===== src/rtl/tama_lcd_pkg.sv =====
// Shared definitions for the LCD draw scheduler: command codes, FSM states and
// the layout of the packed level vector.
package tama_lcd_pkg;

  // Command codes on drv_sel; also used as bit positions of the pending vector.
  typedef enum logic [1:0] {
    SelInit = 2'd0,
    SelFace = 2'd1,
    SelBars = 2'd2,
    SelFull = 2'd3
  } drv_sel_e;

  typedef enum logic [1:0] {
    StIdle  = 2'd0,
    StIssue = 2'd1,
    StWait  = 2'd2,
    StGap   = 2'd3
  } state_e;

  localparam int unsigned FaceW   = 4;
  localparam int unsigned LevelW  = 3;
  localparam int unsigned LevelsW = 5 * LevelW;

  // Field offsets inside levels: {food, sleep, fun, happy, health}.
  localparam int unsigned HealthLsb = 0;
  localparam int unsigned HappyLsb  = 3;
  localparam int unsigned FunLsb    = 6;
  localparam int unsigned SleepLsb  = 9;
  localparam int unsigned FoodLsb   = 12;

  // Fixed priority: INIT > FULL > FACE > BARS.
  function automatic drv_sel_e pick_cmd(input logic [3:0] pend);
    if (pend[SelInit]) return SelInit;
    if (pend[SelFull]) return SelFull;
    if (pend[SelFace]) return SelFace;
    return SelBars;
  endfunction

endpackage


===== src/rtl/lcd_draw_scheduler_if.sv =====
// Command/completion handshake between the draw scheduler and the SPI LCD driver.
interface lcd_draw_scheduler_if;
  import tama_lcd_pkg::*;

  logic               drv_start;
  logic [1:0]         drv_sel;
  logic [FaceW-1:0]   drv_face;
  logic [LevelsW-1:0] drv_levels;
  logic               drv_done;

  modport master (
    output drv_start, drv_sel, drv_face, drv_levels,
    input  drv_done
  );

  modport slave (
    input  drv_start, drv_sel, drv_face, drv_levels,
    output drv_done
  );
endinterface


===== src/rtl/lcd_refresh_timer.sv =====
// Free-running refresh counter: pulses wrap once every PERIOD cycles.
// A synchronous clear restarts the period and suppresses a coincident wrap.
module lcd_refresh_timer #(
  parameter int unsigned PERIOD = 50_000_000
) (
  input  logic clk,
  input  logic rst,
  input  logic clr,
  output logic wrap
);
  localparam int unsigned CntW = (PERIOD > 1) ? $clog2(PERIOD) : 1;

  logic [CntW-1:0] cnt_q, cnt_d;
  logic            at_end;

  assign at_end = (cnt_q == CntW'(PERIOD - 1));
  assign wrap   = at_end && !clr;

  // Count up, restarting at the end of the period or on clear.
  always_comb begin
    cnt_d = cnt_q + 1'b1;
    if (clr || at_end) cnt_d = '0;
  end

  // Counter register.
  always_ff @(posedge clk or posedge rst) begin
    if (rst) cnt_q <= '0;
    else     cnt_q <= cnt_d;
  end
endmodule


===== src/rtl/lcd_draw_scheduler.sv =====
// Draw scheduler: collects redraw requests as pending flags and issues them to
// the LCD driver one at a time, waiting for completion and keeping a minimum gap.
module lcd_draw_scheduler
  import tama_lcd_pkg::*;
#(
  parameter int unsigned REFRESH_CYCLES = 50_000_000,
  parameter int unsigned TIMEOUT_CYCLES = 5_000_000,
  parameter int unsigned MIN_GAP        = 16
) (
  input  logic                 clk,
  input  logic                 rst,
  input  logic                 face_req,
  input  logic [FaceW-1:0]     face_in,
  input  logic [LevelsW-1:0]   levels_in,
  lcd_draw_scheduler_if.master drv,
  output logic                 busy,
  output logic                 timeout_err
);
  localparam int unsigned CntMax = (TIMEOUT_CYCLES > MIN_GAP) ? TIMEOUT_CYCLES : MIN_GAP;
  localparam int unsigned CntW   = $clog2(CntMax + 1);

  state_e             state_q, state_d;
  logic [CntW-1:0]    cnt_q, cnt_d;
  logic [3:0]         pend_q, pend_d;
  drv_sel_e           cmd_q, cmd_d;
  logic [FaceW-1:0]   face_q, face_d;
  logic [FaceW-1:0]   drv_face_q, drv_face_d;
  logic [LevelsW-1:0] last_levels_q, last_levels_d;
  logic [LevelsW-1:0] drv_levels_q, drv_levels_d;
  logic               timeout_err_q, timeout_err_d;
  logic               issuing, levels_cmd, refresh_wrap, refresh_clr;

  assign issuing     = (state_q == StIssue);
  assign levels_cmd  = (cmd_q == SelBars) || (cmd_q == SelFull);
  assign refresh_clr = issuing && (cmd_q == SelFull);

  lcd_refresh_timer #(
    .PERIOD(REFRESH_CYCLES)
  ) u_refresh_timer (
    .clk (clk),
    .rst (rst),
    .clr (refresh_clr),
    .wrap(refresh_wrap)
  );

  // Next-state logic: command sequencing, then request capture.
  always_comb begin
    state_d       = state_q;
    cnt_d         = cnt_q;
    pend_d        = pend_q;
    cmd_d         = cmd_q;
    face_d        = face_q;
    drv_face_d    = drv_face_q;
    drv_levels_d  = drv_levels_q;
    last_levels_d = last_levels_q;
    timeout_err_d = timeout_err_q;

    unique case (state_q)
      StIdle: begin
        if (|pend_q) begin
          cmd_d   = pick_cmd(pend_q);
          state_d = StIssue;
        end
      end
      StIssue: begin
        pend_d[cmd_q] = 1'b0;
        // A full redraw already covers face and bars.
        if (cmd_q == SelFull) begin
          pend_d[SelFace] = 1'b0;
          pend_d[SelBars] = 1'b0;
        end
        if (levels_cmd) last_levels_d = levels_in;
        drv_face_d   = face_q;
        drv_levels_d = levels_in;
        cnt_d        = '0;
        state_d      = StWait;
      end
      StWait: begin
        if (drv.drv_done) begin
          cnt_d   = '0;
          state_d = StGap;
        end else if (cnt_q == CntW'(TIMEOUT_CYCLES - 1)) begin
          timeout_err_d = 1'b1;
          pend_d[cmd_q] = 1'b1;
          cnt_d         = '0;
          state_d       = StGap;
        end else begin
          cnt_d = cnt_q + 1'b1;
        end
      end
      StGap: begin
        if (cnt_q == CntW'(MIN_GAP - 1)) state_d = StIdle;
        else                             cnt_d   = cnt_q + 1'b1;
      end
      default: state_d = StIdle;
    endcase

    // Captured after the clears so a same-cycle new request is never dropped.
    if (face_req) begin
      face_d          = face_in;
      pend_d[SelFace] = 1'b1;
    end
    if (!(issuing && levels_cmd) && (levels_in != last_levels_q)) pend_d[SelBars] = 1'b1;
    if (refresh_wrap) pend_d[SelFull] = 1'b1;
  end

  // State and datapath registers.
  always_ff @(posedge clk or posedge rst) begin
    if (rst) begin
      state_q       <= StIdle;
      cnt_q         <= '0;
      pend_q        <= 4'b0001;  // only INIT pending out of reset
      cmd_q         <= SelInit;
      face_q        <= '0;
      drv_face_q    <= '0;
      drv_levels_q  <= '0;
      last_levels_q <= '0;
      timeout_err_q <= 1'b0;
    end else begin
      state_q       <= state_d;
      cnt_q         <= cnt_d;
      pend_q        <= pend_d;
      cmd_q         <= cmd_d;
      face_q        <= face_d;
      drv_face_q    <= drv_face_d;
      drv_levels_q  <= drv_levels_d;
      last_levels_q <= last_levels_d;
      timeout_err_q <= timeout_err_d;
    end
  end

  // During ISSUE the live values go out; afterwards the registered copies hold.
  assign drv.drv_start  = issuing;
  assign drv.drv_sel    = cmd_q;
  assign drv.drv_face   = issuing ? face_q : drv_face_q;
  assign drv.drv_levels = issuing ? levels_in : drv_levels_q;
  assign busy           = (state_q != StIdle);
  assign timeout_err    = timeout_err_q;
endmodule


===== src/flat_wrapper.sv =====
// flat-port wrapper written by rule: the top's interface ports become plain ports
module lcd_draw_scheduler_flat import tama_lcd_pkg::*;
#(
  parameter int unsigned REFRESH_CYCLES = 50_000_000,
  parameter int unsigned TIMEOUT_CYCLES = 5_000_000,
  parameter int unsigned MIN_GAP        = 16
)
  (clk, rst, face_req, face_in, levels_in, busy, timeout_err, drv_drv_start, drv_drv_sel, drv_drv_face, drv_drv_levels, drv_drv_done);
  lcd_draw_scheduler_if drv_i ();
  input  logic clk;
  input  logic rst;
  input  logic face_req;
  input  logic [FaceW-1:0] face_in;
  input  logic [LevelsW-1:0] levels_in;
  output logic busy;
  output logic timeout_err;
  output wire logic [$bits(drv_i.drv_start)-1:0] drv_drv_start;
  output wire logic [$bits(drv_i.drv_sel)-1:0] drv_drv_sel;
  output wire logic [$bits(drv_i.drv_face)-1:0] drv_drv_face;
  output wire logic [$bits(drv_i.drv_levels)-1:0] drv_drv_levels;
  input wire logic [$bits(drv_i.drv_done)-1:0] drv_drv_done;
  assign drv_drv_start = drv_i.drv_start;
  assign drv_drv_sel = drv_i.drv_sel;
  assign drv_drv_face = drv_i.drv_face;
  assign drv_drv_levels = drv_i.drv_levels;
  assign drv_i.drv_done = drv_drv_done;
  lcd_draw_scheduler #(.REFRESH_CYCLES(REFRESH_CYCLES), .TIMEOUT_CYCLES(TIMEOUT_CYCLES), .MIN_GAP(MIN_GAP)) u_core (.clk(clk), .rst(rst), .face_req(face_req), .face_in(face_in), .levels_in(levels_in), .drv(drv_i), .busy(busy), .timeout_err(timeout_err));
endmodule

===== config.mk =====
export PLATFORM = asap7
export DESIGN_NAME = lcd_draw_scheduler_flat
export DESIGN_NICKNAME = d
export VERILOG_FILES = /design/src/rtl/tama_lcd_pkg.sv /design/src/rtl/lcd_draw_scheduler_if.sv /design/src/rtl/lcd_refresh_timer.sv /design/src/rtl/lcd_draw_scheduler.sv /design/src/flat_wrapper.sv
export SDC_FILE = /design/constraint.sdc
export NUM_CORES = 1
export LEC_CHECK = 0
export ABC_AREA = 1
export ABC_CLOCK_PERIOD_IN_PS = 400
export BUFFER_PORTS_ARGS = -buffer_cell BUFx2_ASAP7_75t_R
export CAP_MARGIN = 40
export CORE_AREA = 1.2 1.2 22 16
export CORNER = TC
export DETAILED_ROUTE_END_ITERATION = 12
export DIE_AREA = 0 0 23.2 17.2
export PLACE_DENSITY = 0.49
export REMOVE_ABC_BUFFERS = 1
export SLEW_MARGIN = 20
export SYNTH_ARGS = -nofsm -noshare
export SYNTH_HDL_FRONTEND = slang
export SYNTH_HIERARCHICAL = 1
export SYNTH_MINIMUM_KEEP_SIZE = 0
export SYNTH_SLANG_ARGS = --single-unit

===== constraint.sdc =====
# times in ps, capacitances in fF
create_clock -name clk -period 400 [get_ports clk]
set_input_delay 80 -clock clk [delete_from_list [all_inputs] [get_ports clk]]
set_output_delay 80 -clock clk [all_outputs]
set_load 1 [all_outputs]

==> metrics, run 1 <==
M2 Wirelength between 900 and 1000 um; status complete, no violations; sequential area share after synthesis 0.407; Worst Path Arrival 292 ps; drc violations 0; Synth area leaders DFFASRHQNx1, NOR2x1, NAND2x1; Yosys top cell by area DFFASRHQNx1; Cell Rows 54; Syn Std Cell Area between 80 and 90 um2; Worst-path clk slew 33 ps; final setup skew between 5 and 6 ps; Register Area 36.4 um2; Die Ht ~17 um; Startpoint Class register; reg2reg end u_core/cnt_q[13]; area of the multi-input gates between 40 and 50 um2; M4 wire len 110 um; critical path cell sequence INVx1 > NOR2x2 > BUFx10 > NOR2x1 > AO21x1 > BUFx2; min-delay worst type in -> async; Inserted Diodes 0; Syn Area/Cell 0.142 um2; Pins Over Slew Limit 0; transition time of the tightest slew-check pin between 100 and 150 ps; hold-fix buffers at CTS 0; die width between 20 and 25 um; critical path peak fanout 33; capture point of the worst path drv_drv_levels[0]; drt pass-1 iters 4; worst slew margin relative to its limit 0.597; Num CTS Buffers 9; slowest stage delay, CP 65 ps; Sink Count 96; crit path from u_core/state_q[1]; Initial Util 0.296; top-area cell type share of the netlist area 0.407; yosys warns 34; starting DRC count in detailed routing 104; flop2flop setup slack slightly below 50 ps; drt wl/cell approximately 2.0 um; grt total ovfl 0; Finished Core Util 0.336; Via Count roughly 5600; most frequent cells in the layout NOR2x1, DFFASRHQNx1, TIEHIx1, NAND2x1, INVx1; Fill cells about 1500; worst-skew pair later-pin latency slightly above 70 ps; Setup crit end kind output port; CP Class reg -> out; Layout area overhead 13.6%; leakage power roughly 67 nW; Post-Synthesis Cells about 630; placed wire-length estimate around 1300 um; Tcrit/Tclk final 0.930; CTS tree built; CTS H-Tree Depth 3; Reg2Reg Depth 6; VDD IR max 0.00282 V; final-report hold violation count 0; Placed Cells 867; Final nets 796; Die ar. between 300 and 400 um2; R2R Path Start u_core/cnt_q[0]; most common cell after layout, fill and taps aside NOR2x1; largest net degree at the start of global routing 34; synth unique cells 31; global-route wire length before repair 2720 um; critical path required time 320 ps; slowest CP cell DFFASRHQNx1; GRT Total Usage 0.0539; vias in the first global route roughly 5000; unrepaired setup endpoints after global routing false; Power Total roughly 0.001 W; GPL Wtd Cong between 0.5 and 0.6; DR vias/cell 6.32; Synth Register Bits 96; io pins 47; Root Driver BUFx4; CORE AREA 302 um2; fraction of layout cells with a size suffix above 1 0.206; fmax 2690 MHz; PortBufs 46; Max-Cap Viols 0; TNS Setup 0 ps; Power Density approximately 10000 mW/mm2; Final Setup Violations 0; Final ANT Viol Nets 0; hold slack between 20 and 25 ps; final wirelength ~1700 um; Final Non-Filler Cells between 800 and 900; Max Root-Sink Buffers 2; routed wl M3 roughly 680 um; crit path time final between 300 and 400 ps
[cell type report]
type / instances / area share
sequential: 96 / 0.359
tap: 108 / 0.0310
multi-input combinational: 443 / 0.470
timing repair buffer: 60 / 0.0474
tie: 96 / 0.0414
clock inverter: 7 / 0.0136
inverter: 67 / 0.0292
clock buffer: 9 / 0.00905
[routing by layer]
layer	share of wire	up-vias	global-route usage
M6	0	0	0
M1	-	2208	-
M4	0.063	22	0.0176
M2	0.53	3204	0.156
M7	0	-	0
M3	0.39	164	0.0826
M5	0.016	0	0.0120
[cells in the mapped netlist]
| cell type | number |
|---|---|
| AND2x2 | 19 |
| AND3x1 | 14 |
| AND4x1 | 8 |
| AO21x1 | 31 |
| AO22x1 | 3 |
| AOI211x1 | 1 |
| AOI21x1 | 16 |
| AOI22x1 | 6 |
| BUFx12f | 1 |
| BUFx2 | 10 |
| BUFx3 | 1 |
| BUFx4f | 2 |
| BUFx6f | 7 |
| DFFASRHQNx1 | 96 |
| INVx1 | 66 |
| INVx2 | 1 |
| NAND2x1 | 85 |
| NAND2x2 | 4 |
| NAND3x1 | 22 |
| NOR2x1 | 115 |
| NOR2x2 | 7 |
| NOR3x1 | 10 |
| OA211x2 | 1 |
| OA21x2 | 14 |
| OA22x2 | 1 |
| OAI21x1 | 29 |
| OAI22x1 | 18 |
| OR3x1 | 4 |
| TIEHIx1 | 2 |
| XNOR2x2 | 10 |
| XOR2x2 | 25 |
[critical path: cells and delay by family, from the launching register on]
| family | cells | cell delay (ps) |
|---|---|---|
| buf+inv | 3 | 77 |
| flops | 1 | 65 |
| simple gates | 2 | 39 |
| compound gates | 1 | 26 |
[worst min-delay path by stage]
stage	endpoint	slack, ps	cells after the start
2_1_floorplan	u_core/drv_face_q[0]	60	1
5_1_grt	u_core/drv_levels_q[6]	17	2
6_report	u_core/drv_levels_q[6]	21	2
3_5_place_dp	u_core/drv_face_q[2]	60	1
4_1_cts	u_core/drv_levels_q[6]	19	2
3_3_place_gp	u_core/drv_face_q[1]	61	1
[cells by family (layout without fill, tap and decap cells)]
| group | count (synthesis) | count (layout) | synth area share |
|---|---|---|---|
| flops | 96 | 96 | 0.407 |
| compound gates | 120 | 120 | 0.154 |
| simple gates | 288 | 288 | 0.316 |
| other cells | 2 | 96 | 0.000979 |
| xor+xnor | 35 | 35 | 0.0628 |
| buf+inv | 88 | 143 | 0.0591 |
[registers in the layout, indices dropped and copies added (netlist names)]
register,flops
u_core/cnt_q,23
u_core/state_q,2
u_core/face_q,4
u_core/drv_levels_q,15
u_core/u_refresh_timer/cnt_q,26
u_core/drv_face_q,4
u_core/timeout_err,1
u_core/last_levels_q,15
u_core/pend_q,4
u_core/drv.drv_sel,2
[stage by stage]
| step | worst slack, ps | cell area (um2) |
|---|---|---|
| 3_3_place_gp | 61.9 | 98.7 |
| 4_1_cts | 12.7 | 101 |
| 6_report | 28.0 | 101 |
| 3_5_place_dp | 52.5 | 98.7 |
| 5_1_grt | 9.31 | 101 |
| 2_1_floorplan | -95.3 | 91.2 |
[where the power goes]
| part | leakage (nW) | internal [W] | total, W | switching (W) |
|---|---|---|---|---|
| clock | 2.02 | 0.0000530 | 0.000166 | 0.000113 |
| sequential | 15.3 | 0.000331 | 0.000398 | 0.0000669 |
| combinational | 49.5 | 0.000202 | 0.000463 | 0.000261 |
[timing repair]
action / 4_1_cts / 5_1_grt
cloned: 0 / 0
setup buffers: 1 / 0
gates resized for setup: 0 / 3
setup endpoints to repair: 15 / 2
(Power assumes the default switching activity.)
==> inputs of run 2 (changes only) <==
Settings changed: RECOVER_POWER set to 100.
==> run 2 against run 1 <==
Effect of this change:
- worst setup slack gained 0.69 ps
- clock skew grew 0.15 ps
- highest routed layer unchanged
- fmax grew 0.19%
- largest power group unchanged
- power shrank 0.58%
- largest cell class unchanged
- critical endpoint unchanged
==> metrics, run 2 (same netlist as run 1, synthesis figures left out) <==
Max Root-Sink Buffers 2; final-report hold violation count 0; CTS tree built; starting DRC count in detailed routing ~110; most common cell after layout, fill and taps aside NOR2x1; status complete, no violations; Int Pwr roughly 0.00058 W; Max-Cap Viols 0; Fill cells 1486; fmax approximately 2700 MHz; Final ANT Viol Nets 0; Die Ht about 17 um; CTS H-Tree Depth 3; CORE AREA 302 um2; GRT Total Usage 0.0539; Clock power frac 0.163; worst slew margin relative to its limit 0.427; Finished Core Util 0.334; Power Total a little over 0.001 W; R2R Path Start u_core/cnt_q[0]; leakage power around 66 nW; reg2reg end u_core/cnt_q[13]; M4 wire len approximately 97 um; hold-fix buffers at CTS 0; placed wire-length estimate 1310 um; Via Count between 5000 and 6000; GPL Wtd Cong 0.543; Tcrit/Tclk final 0.928; DR vias/cell 6.28; Setup crit end kind output port; routed wl M3 approximately 670 um; unrepaired setup endpoints after global routing false; Final Non-Filler Cells a little under 900; Worst Path Arrival between 200 and 300 ps; Final Setup Violations 0; transition time of the tightest slew-check pin ~180 ps; Sink Count between 90 and 100; PortBufs between 40 and 50; Num CTS Buffers 9; drt pass-1 iters 4; vias in the first global route 5042; global-route wire length before repair between 2000 and 3000 um; drt wl/cell just under 2 um; VDD IR max between 0.002 and 0.003 V; Reg2Reg Depth 6; slowest stage delay, CP about 65 ps; Root Driver BUFx4; Die ar. about 400 um2; slowest CP cell DFFASRHQNx1; Inserted Diodes 0; M2 Wirelength around 930 um; final setup skew between 6 and 7 ps; Placed Cells between 800 and 900; largest net degree at the start of global routing 34; io pins 47; Layout area overhead 13.1%; worst-skew pair later-pin latency 71 ps; fraction of layout cells with a size suffix above 1 0.201; max FFs per register 26; most frequent cells in the layout NOR2x1, DFFASRHQNx1, TIEHIx1, NAND2x1, INVx1; min-delay worst type in -> async; final wirelength between 1500 and 2000 um; critical path cell sequence INVx1 > NOR2x2 > BUFx10 > NOR2x1 > AO21x1 > BUFx2; Sequential Power Share 0.389; grt total ovfl 0; Initial Util 0.296; Power Density between 10000 and 15000 mW/mm2; crit path time final 371 ps; Comb power frac 0.448; Largest regs u_core/u_refresh_timer/cnt_q (26), u_core/cnt_q (23); Final nets 796; Pins Over Slew Limit 0; Reg with most FFs u_core/u_refresh_timer/cnt_q; critical path required time between 300 and 400 ps; flop2flop setup slack 45 ps; drc violations 0; sw frac 0.428; critical path peak fanout 33; CP Class reg -> out; hold slack roughly 19 ps; Worst-path clk slew 33 ps; die width roughly 23 um; net switching power of the design roughly 0.00044 W; Startpoint Class register; Cell Rows 54
==> run 2: cell types whose count changed in the layout (fill, tap and decap cells not counted) <==
cell / change
BUFx6f: -2
BUFx2: +8
BUFx3: -6
NAND2x2: -2
INVx2: -1
INVx1: +1
NOR2x1: +1
NOR2x2: -1
NAND2x1: +2
==> run 2: worst max-delay path: cells and delay by family, from the launching register on <==
kind	cells	cell delay (ps)
buffers and inverters	3	77
flip-flops	1	65
AND/OR/NAND/NOR	2	39
AO/OA/AOI/OAI	1	27
==> run 2: worst max path at each step <==
stage	from	to	slack, ps	cells after the start
floorplan	u_core/state_q[1]	u_core/u_refresh_timer/cnt_q[17]	-95	7
global placement	u_core/cnt_q[0]	u_core/cnt_q[13]	62	6
detailed placement	u_core/cnt_q[0]	u_core/cnt_q[13]	52	6
CTS	u_core/state_q[1]	drv_drv_levels[13]	13	6
global route	u_core/state_q[1]	drv_drv_levels[0]	9	6
finish	u_core/state_q[1]	drv_drv_levels[0]	29	6
==> run 2: final cells by class <==
| type | instances | area (um2) | area share |
|---|---|---|---|
| clock inverter | 7 | 1.39 | 0.0137 |
| timing repair buffer | 60 | 4.58 | 0.0453 |
| inverter | 67 | 2.95 | 0.0291 |
| multi-input combinational | 443 | 47.5 | 0.470 |
| sequential | 96 | 36.4 | 0.360 |
| tie | 96 | 4.20 | 0.0415 |
| clock buffer | 9 | 0.919 | 0.00909 |
| tap | 108 | 3.15 | 0.0312 |
==> run 2: routing by layer <==
metal,share of wire,vias up,global-route usage
M1,-,2208,-
M2,0.54,3179,0.156
M3,0.39,156,0.0826
M4,0.056,24,0.0176
M5,0.017,0,0.0120
M6,0,0,0
M7,0,-,0
==> run 2: what timing repair did <==
item	4_1_cts	5_1_grt
endpoints found under the hold margin	0	0
setup buffers	1	0
gates resized for setup	0	3
setup endpoints to repair	15	2
==> run 2: through the flow <==
stage | instance area (um2) | setup WS [ps] | TNS, ps
2_1_floorplan | 91.2 | -95.3 | -4136
3_3_place_gp | 98.7 | 61.9 | 0
3_5_place_dp | 98.7 | 52.5 | 0
4_1_cts | 101 | 12.7 | 0
5_1_grt | 101 | 9.39 | 0
6_report | 101 | 28.7 | 0
==> run 2: power by group through the flow <==
stage          clock network (W)  logic [W]  registers, W
2_1_floorplan                  0   0.000353      0.000404
3_3_place_gp                   0   0.000458      0.000409
3_5_place_dp                   0   0.000459      0.000408
4_1_cts                 0.000172   0.000464      0.000398
5_1_grt                 0.000180   0.000485      0.000402
6_report                0.000166   0.000458      0.000397
==> inputs of run 3 (changes only) <==
Settings changed: CORE_AREA 1.2 1.2 22 16 to 1.2 1.2 18.6 18.8, DIE_AREA 0 0 23.2 17.2 to 0 0 19.8 20.
==> run 3 against run 2 <==
Effect of this change:
- global-route usage shrank 0.15 points
- final cell count grew 2.4%
- register-to-register slack lost 18 ps
- clock skew shrank 0.61 ps
- worst hold slack lost 8.6 ps
- fmax shrank 0.96%
- clock power is essentially flat
- largest cell class unchanged
- wire length shrank 3.3%
- via count grew 0.47%
==> metrics, run 3 (same netlist as run 1, synthesis figures left out) <==
status complete, no violations; dpl cell area between 90 and 100 um2; Layout area overhead 13.2%; DR vias/cell just over 6; fraction of layout cells with a size suffix above 1 0.202; Final Non-Filler Cells roughly 910; final setup skew around 5.5 ps; GPL Wtd Cong roughly 0.54; Max-Cap Viols 0; global-route wire length before repair about 2700 um; min-delay worst type in -> async; Root Driver BUFx4; final worst-path setup slack 25.1 ps; drc violations 0; starting DRC count in detailed routing 94; Finished Core Util 0.338; Final nets 797; Finished Cell Area approximately 100 um2; CTS H-Tree Depth 3; vias in the first global route between 5000 and 6000; unrepaired setup endpoints after global routing false; CTS tree built; leakage power around 66 nW; Final Setup Violations 0; crit path time final about 370 ps; CORE AREA roughly 300 um2; Largest regs u_core/u_refresh_timer/cnt_q (26), u_core/cnt_q (23); Sink Count 96; transition time of the tightest slew-check pin between 200 and 300 ps; worst-skew pair later-pin latency 68 ps; Via Count between 5000 and 6000; Tcrit/Tclk final 0.937; Inserted Diodes 0; Num CTS Buffers 9; Placed Cells approximately 890; final wirelength between 1500 and 2000 um; critical path required time between 300 and 400 ps; placed wire-length estimate 1260 um; drt wl/cell about 1.8 um; Reg with most FFs u_core/u_refresh_timer/cnt_q; Cell Rows 64; max FFs per register 26; GRT Total Usage 0.0524; VDD IR max between 0.002 and 0.003 V; Startpoint Class register; TNS Setup 0 ps; Power Density ~10000 mW/mm2; die width about 20 um; Die Ht roughly 20 um; most frequent cells in the layout NOR2x1, DFFASRHQNx1, TIEHIx1, NAND2x1, INVx1; most common cell after layout, fill and taps aside NOR2x1; drt pass-1 iters 3; Final ANT Viol Nets 0; Die ar. a little under 400 um2; grt total ovfl 0; PortBufs 46; worst slack, placed 57.0 ps; largest net degree at the start of global routing 31; critical path peak fanout 7; Max Root-Sink Buffers 2; Initial Util 0.298; io pins between 40 and 50; hold-fix buffers at CTS 0; Worst-path clk slew approximately 32 ps; final-report hold violation count 0; Setup crit end kind output port; CP Class reg -> out; Worst Path Arrival between 200 and 300 ps; fmax 2670 MHz; worst slew margin relative to its limit 0.0876; Pins Over Slew Limit 0
-- run 3: critical path, cell delays in order, from the launching register on --
cell         delay [ps]
DFFASRHQNx1          83
BUFx2                35
INVx1                35
AO21x1               29
OAI21x1              16
BUFx2                26
-- run 3: routing by layer --
| metal | routed length (um) | GRT usage | share of wire |
|---|---|---|---|
| M2 | 805 | 0.137 | 0.48 |
| M3 | 744 | 0.0930 | 0.45 |
| M4 | 78 | 0.0107 | 0.047 |
| M5 | 40 | 0.0166 | 0.024 |
| M6 | 0 | 0 | 0 |
| M7 | 0 | 0 | 0 |
-- run 3: final timing paths --
| kind | from | end | slack (ps) | depth (start not counted) |
|---|---|---|---|---|
| max | u_core/state_q[0] | drv_drv_face[3] | 25 | 5 |
| min | rst | u_core/u_refresh_timer/cnt_q[23] | 10 | 2 |
| max reg2reg | u_core/state_q[0] | u_core/cnt_q[15] | 26 | 7 |
| min reg2reg | u_core/face_q[2] | u_core/drv_face_q[2] | 58 | 1 |
| max in group asynchronous | rst | u_core/drv_levels_q[11] | 177 | 3 |
| min in group clk | face_in[2] | u_core/face_q[2] | 25 | 2 |
-- run 3: cell type report --
cell class	count	area, um2
clock buffers	10	0.991
flip-flops and latches	96	36.4
tie cells	96	4.20
inverters	67	2.95
well taps	128	3.73
fillers	1460	198
clock inverters	6	0.831
repair buffers	61	4.62
multi-input cells	443	47.5
-- run 3: metrics by stage --
stage	total power [W]	hold slack, ps
2_1_floorplan	0.000757	60.0
3_3_place_gp	0.000862	61.1
3_5_place_dp	0.000862	60.9
4_1_cts	0.00103	20.3
5_1_grt	0.00106	4.51
6_report	0.00101	10.2
-- run 3: power by group --
part | internal, W | switching (W) | total (W)
combinational | 0.000198 | 0.000255 | 0.000452
clock | 0.0000530 | 0.000110 | 0.000163
sequential | 0.000331 | 0.0000665 | 0.000398
-- run 3: repair_timing --
| action | in CTS | in global routing |
|---|---|---|
| setup endpoints to repair | 19 | 14 |
| setup buffers | 0 | 2 |
| pin swaps | 0 | 0 |
| gates resized for setup | 1 | 1 |
